File: src/rtl/uart.sv
// Full-duplex 8N1 UART: independent TX serialiser and RX deserialiser sharing one baud divider.
// Latency: TX frame lasts 10 bit periods after the request; RX strobes at mid-stop-bit, about 2 cycles of sync plus 9.5 bit periods after the start edge.
// Backpressure: none. data_rdy_in is level-sensitive and is only sampled while TX is idle. The RX strobe is a single-cycle pulse with no hold-off.
module uart #(
    parameter int CLOCK_FREQUENCY = 100_000_000,
    parameter int BAUD_RATE       = 115_200,
    parameter int DATA_BITS       = 8
) (
    input  logic                 clk,
    input  logic                 nrst_in,
    input  logic                 data_rdy_in,
    input  logic [DATA_BITS-1:0] tx_data_in,
    output logic                 tx_done_out,
    output logic                 tx_serial_out,
    input  logic                 rx_serial_in,
    output logic [DATA_BITS-1:0] rx_data_out,
    output logic                 data_rdy_out
);
    localparam int CLKS_PER_BIT = CLOCK_FREQUENCY / BAUD_RATE;
    localparam int CW           = $clog2(CLKS_PER_BIT);
    localparam int BW           = (DATA_BITS > 1) ? $clog2(DATA_BITS) : 1;
    localparam logic [CW-1:0] CNT_LAST  = CW'(CLKS_PER_BIT - 1);
    localparam logic [CW-1:0] HALF_LAST = CW'(CLKS_PER_BIT / 2 - 1);
    localparam logic [BW-1:0] BIT_LAST  = BW'(DATA_BITS - 1);

    typedef enum logic [1:0] {IDLE, START, DATA, STOP} state_t;

    state_t                tx_state, tx_state_n;
    logic [CW-1:0]         tx_cnt, tx_cnt_n;
    logic [BW-1:0]         tx_idx, tx_idx_n;
    logic [DATA_BITS-1:0]  tx_sh, tx_sh_n;
    logic                  tx_done_n, tx_line_n;

    always_ff @(posedge clk) begin
        if (!nrst_in) begin
            tx_state      <= IDLE;
            tx_cnt        <= '0;
            tx_idx        <= '0;
            tx_sh         <= '0;
            tx_done_out   <= 1'b0;
            tx_serial_out <= 1'b1;
        end else begin
            tx_state      <= tx_state_n;
            tx_cnt        <= tx_cnt_n;
            tx_idx        <= tx_idx_n;
            tx_sh         <= tx_sh_n;
            tx_done_out   <= tx_done_n;
            tx_serial_out <= tx_line_n;
        end
    end

    always_comb begin
        tx_state_n = tx_state;
        tx_cnt_n   = tx_cnt + CW'(1);
        tx_idx_n   = tx_idx;
        tx_sh_n    = tx_sh;
        tx_done_n  = 1'b0;
        case (tx_state)
            IDLE: begin
                tx_cnt_n = '0;
                if (data_rdy_in) begin
                    tx_sh_n    = tx_data_in;
                    tx_state_n = START;
                end
            end
            START: if (tx_cnt == CNT_LAST) begin
                tx_cnt_n   = '0;
                tx_idx_n   = '0;
                tx_state_n = DATA;
            end
            DATA: if (tx_cnt == CNT_LAST) begin
                tx_cnt_n = '0;
                tx_sh_n  = tx_sh >> 1;
                if (tx_idx == BIT_LAST) tx_state_n = STOP;
                else                    tx_idx_n   = tx_idx + BW'(1);
            end
            STOP: if (tx_cnt == CNT_LAST) begin
                tx_cnt_n   = '0;
                tx_done_n  = 1'b1;
                tx_state_n = IDLE;
            end
            default: tx_state_n = IDLE;
        endcase
        // Pin is registered from the next state so it never glitches on decode.
        tx_line_n = (tx_state_n == START) ? 1'b0 :
                    (tx_state_n == DATA)  ? tx_sh_n[0] : 1'b1;
    end

    state_t                rx_state, rx_state_n;
    logic [1:0]            rx_sync;
    logic                  rx_s;
    logic [CW-1:0]         rx_cnt, rx_cnt_n;
    logic [BW-1:0]         rx_idx, rx_idx_n;
    logic [DATA_BITS-1:0]  rx_sh, rx_sh_n, rx_data_n;
    logic                  rx_rdy_n;

    assign rx_s = rx_sync[1];

    always_ff @(posedge clk) begin
        if (!nrst_in) begin
            rx_sync      <= 2'b11;
            rx_state     <= IDLE;
            rx_cnt       <= '0;
            rx_idx       <= '0;
            rx_sh        <= '0;
            rx_data_out  <= '0;
            data_rdy_out <= 1'b0;
        end else begin
            rx_sync      <= {rx_sync[0], rx_serial_in};
            rx_state     <= rx_state_n;
            rx_cnt       <= rx_cnt_n;
            rx_idx       <= rx_idx_n;
            rx_sh        <= rx_sh_n;
            rx_data_out  <= rx_data_n;
            data_rdy_out <= rx_rdy_n;
        end
    end

    always_comb begin
        rx_state_n = rx_state;
        rx_cnt_n   = rx_cnt + CW'(1);
        rx_idx_n   = rx_idx;
        rx_sh_n    = rx_sh;
        rx_data_n  = rx_data_out;
        rx_rdy_n   = 1'b0;
        case (rx_state)
            IDLE: begin
                rx_cnt_n = '0;
                if (!rx_s) rx_state_n = START;
            end
            // Half-bit qualification rejects short low glitches and centres later samples.
            START: if (rx_cnt == HALF_LAST) begin
                rx_cnt_n   = '0;
                rx_idx_n   = '0;
                rx_state_n = rx_s ? IDLE : DATA;
            end
            DATA: if (rx_cnt == CNT_LAST) begin
                rx_cnt_n = '0;
                rx_sh_n  = {rx_s, rx_sh[DATA_BITS-1:1]};
                if (rx_idx == BIT_LAST) rx_state_n = STOP;
                else                    rx_idx_n   = rx_idx + BW'(1);
            end
            STOP: if (rx_cnt == CNT_LAST) begin
                rx_cnt_n   = '0;
                rx_state_n = IDLE;
                if (rx_s) begin
                    rx_data_n = rx_sh;
                    rx_rdy_n  = 1'b1;
                end
            end
            default: rx_state_n = IDLE;
        endcase
    end
endmodule

File: config.mk
export PLATFORM = asap7
export DESIGN_NAME = uart
export DESIGN_NICKNAME = d
export VERILOG_FILES = /design/src/rtl/uart.sv
export SDC_FILE = /design/constraint.sdc
export NUM_CORES = 1
export LEC_CHECK = 0
export BUFFER_PORTS_ARGS = -buffer_cell BUFx2_ASAP7_75t_R
export CAP_MARGIN = 20
export CORE_ASPECT_RATIO = 1.4
export CORE_UTILIZATION = 54
export CORNER = TC
export DETAILED_ROUTE_END_ITERATION = 12
export PLACE_DENSITY = 0.82
export SLEW_MARGIN = 10
export SYNTH_ARGS = -nofsm -noshare
export SYNTH_HDL_FRONTEND = slang
export SYNTH_SLANG_ARGS = --single-unit
File: constraint.sdc
# times in ps, capacitances in fF
create_clock -name clk -period 300 [get_ports clk]
set_clock_uncertainty 20 [all_clocks]
set_input_delay 60 -clock clk [delete_from_list [all_inputs] [get_ports clk]]
set_output_delay 60 -clock clk [all_outputs]
set_load 2 [all_outputs]
==> impl_metrics.env <==
export IMPL_ir_drop_v=0.00237
export IMPL_clkSinkCount=59
export IMPL_synth_cell_types=36
export IMPL_dp_hpwl_um=448
export IMPL_maxCapViolations=0
export IMPL_cts_resized_gates=0
export IMPL_startpoint="tx_cnt[1]"
export IMPL_antenna_cells=0
export IMPL_tns_ps=0
export IMPL_rows=38
export IMPL_worst_pin_slew_ps=65.0
export IMPL_fp_coreArea_um2=75.3
export IMPL_period_needed_ps=294
export IMPL_max_freq_mhz=3410
export IMPL_cp_start_kind="register"
export IMPL_initial_core_util_pct=54.8
export IMPL_totalWireLength_um=602
export IMPL_clk_path_buf_depth=2
export IMPL_rr_startpoint="tx_cnt[1]"
export IMPL_dr_pass1_iters=3
export IMPL_relSlewSlack_pct=79.7
export IMPL_grt_pass1_vias=2572
export IMPL_post_route_period_util_pct=97.9
export IMPL_syn_area_um2=41.3
export IMPL_wl_m2_um=231
export IMPL_hold_class="in2reg"
export IMPL_power_density_nw_per_um2=10200
export IMPL_yosysMostFrequentCell="DFFHQNx1"
export IMPL_outcome="finished clean"
export IMPL_async_flop_share_pct=0
export IMPL_synth_commonest_cells="DFFHQNx1, INVx1, NAND2x1, OA211x2, AND2x2"
export IMPL_critical_path_class="reg2reg"
export IMPL_wl_m3_um=317
export IMPL_final_antenna_net_count=0
export IMPL_h_tree_depth=3
export IMPL_ys_ff_latch=59
export IMPL_syn_num_nets=325
export IMPL_yosys_top_cells_area="DFFHQNx1, NAND2x1, OA211x2, INVx1, AND2x2"
export IMPL_grt_max_degree=32
export IMPL_cp_data_arrival_time_ps=321
export IMPL_drc=0
export IMPL_synth_top_cell_by_area="DFFHQNx1"
export IMPL_netlist_area_leader_share_pct=41.7
export IMPL_nets=365
export IMPL_synth_warnings=1
export IMPL_fillerInstances=386
export IMPL_cts_buffers=9
export IMPL_worstSetupEndpointType="register"
export IMPL_dpl_cell_area_um2=45.0
export IMPL_track_usage_pct=6.71
export IMPL_place_congestion=0.524
export IMPL_synth_seq_area_share_pct=41.7
export IMPL_p_leak_nw=42.6
export IMPL_syn2layout_area_growth_pct=12.8
export IMPL_m4_length_um=27
export IMPL_report_final_slew_viol_count=0
export IMPL_io_buffers=22
export IMPL_setup_viol=0
export IMPL_min_delay_start="nrst_in"
export IMPL_register_area_um2=17.2
export IMPL_die_w_um=9.39
export IMPL_multi_input_area_um2=20.3
export IMPL_required_ps=328
export IMPL_synth_area_per_cell_um2=0.132
export IMPL_cts_root_buf="BUFx2"
export IMPL_design_die_area_um2=116
export IMPL_drive_gt1_share_pct=37.4
export IMPL_cts_tree="done"
export IMPL_final_cell_area_um2=46.6
export IMPL_clkTransAtPathRegs_ps=29
export IMPL_wl_per_cell_um=1.39
export IMPL_drt_iter0_drc=51
export IMPL_clk_latency_ps=61
export IMPL_die_h_um=12.3
export IMPL_path_max_fanout=4
export IMPL_ys_flop_type="DFFHQNx1"
export IMPL_overflow=0
export IMPL_num_vias=2649
export IMPL_viasPerCell=6.10
export IMPL_finalHoldViolations=0
export IMPL_grt_pass1_wl_mm=1.02
export IMPL_postSynthCellCount=313
export IMPL_rsz0062_at_grt="no"
export IMPL_boundaryPins=23
[registers in the layout (all words and copies together) (netlist names)]
register       count
rx_cnt            10
tx_cnt            10
rx_data_out        8
rx_sh              8
tx_sh              8
rx_idx             3
tx_idx             3
rx_state           2
rx_sync            2
tx_state           2
data_rdy_out       1
tx_done_out        1
tx_serial_out      1
[cell type report]
cell class | count | area share [%]
timing repair buffer | 44 | 7.49
clock buffer | 15 | 2.63
tap | 76 | 4.76
multi-input combinational | 192 | 43.6
clock inverter | 1 | 0.157
inverter | 47 | 4.42
sequential | 59 | 37.0
[critical path, cell delays in order, from the launching register on]
cell	delay, ps
DFFHQNx1	61
BUFx3	28
OR5x1	47
OR3x1	39
OR2x2	33
XOR2x2	35
AND2x2	19
[timing repair]
action	4_1_cts	5_1_grt
hold buffers	3	0
setup buffers	0	0
endpoints found under the hold margin	3	0
[where the power goes]
part	total, mW	switching, mW	internal (mW)
Clock	0.138	0.0792	0.0589
Sequential	0.251	0.00763	0.244
Combinational	0.0851	0.0441	0.0409
[cell families (layout without fill, tap and decap cells)]
| logic type | Yosys count | count (layout) | share of synthesized area, % |
|---|---|---|---|
| xor+xnor | 6 | 6 | 2.37 |
| flops | 59 | 59 | 41.7 |
| compound gates | 60 | 60 | 17.7 |
| buf+inv | 62 | 107 | 9.12 |
| simple gates | 126 | 126 | 29.1 |
[metrics by stage]
step                util [%]  instances  hold WS [ps]  setup slack, ps  power (mW)
CTS                     61.8        434          7.45             7.54       0.477
global route            61.8        434          5.45             2.31       0.488
global placement        59.8        415          25.9             15.2       0.345
finish                  61.8        434          9.56             6.35       0.475
floorplan                  -        313          25.7             1.17       0.339
detailed placement      59.8        415          25.9             11.8       0.346
[cell usage in the layout, fill, tap and decap left out, types with 4 or more instances in the layout]
master	Yosys	routed
DFFHQNx1	59	59
OR5x1	6	6
OA211x2	21	21
OR3x1	14	14
AND2x2	20	20
OA21x2	12	12
OR4x1	7	7
OR2x2	6	6
NAND2x1	34	34
BUFx2	9	37
BUFx3	1	19
AND3x1	18	18
AOI21x1	6	6
INVx1	47	47
NOR2x1	8	8
AO21x1	4	4
AO22x1	6	6
AND4x1	5	5
[metal layers]
metal | share of wire [%] | up-vias | global-route usage (%)
M1 | - | 1144 | -
M5 | 4.3 | 0 | 3.95
M4 | 4.5 | 20 | 1.56
M2 | 38 | 1417 | 13.0
M6 | 0 | 0 | 0
M3 | 53 | 68 | 14.3
M7 | 0 | - | 0
[final timing paths]
| check | cells after the start | to | slack [ps] |
|---|---|---|---|
| max | 6 | tx_cnt[8] | 6 |
| min | 3 | rx_sync[1] | 10 |
| max reg2reg | 6 | tx_cnt[8] | 6 |
| min reg2reg | 1 | rx_sync[1] | 25 |
(Power assumes the default switching activity.)
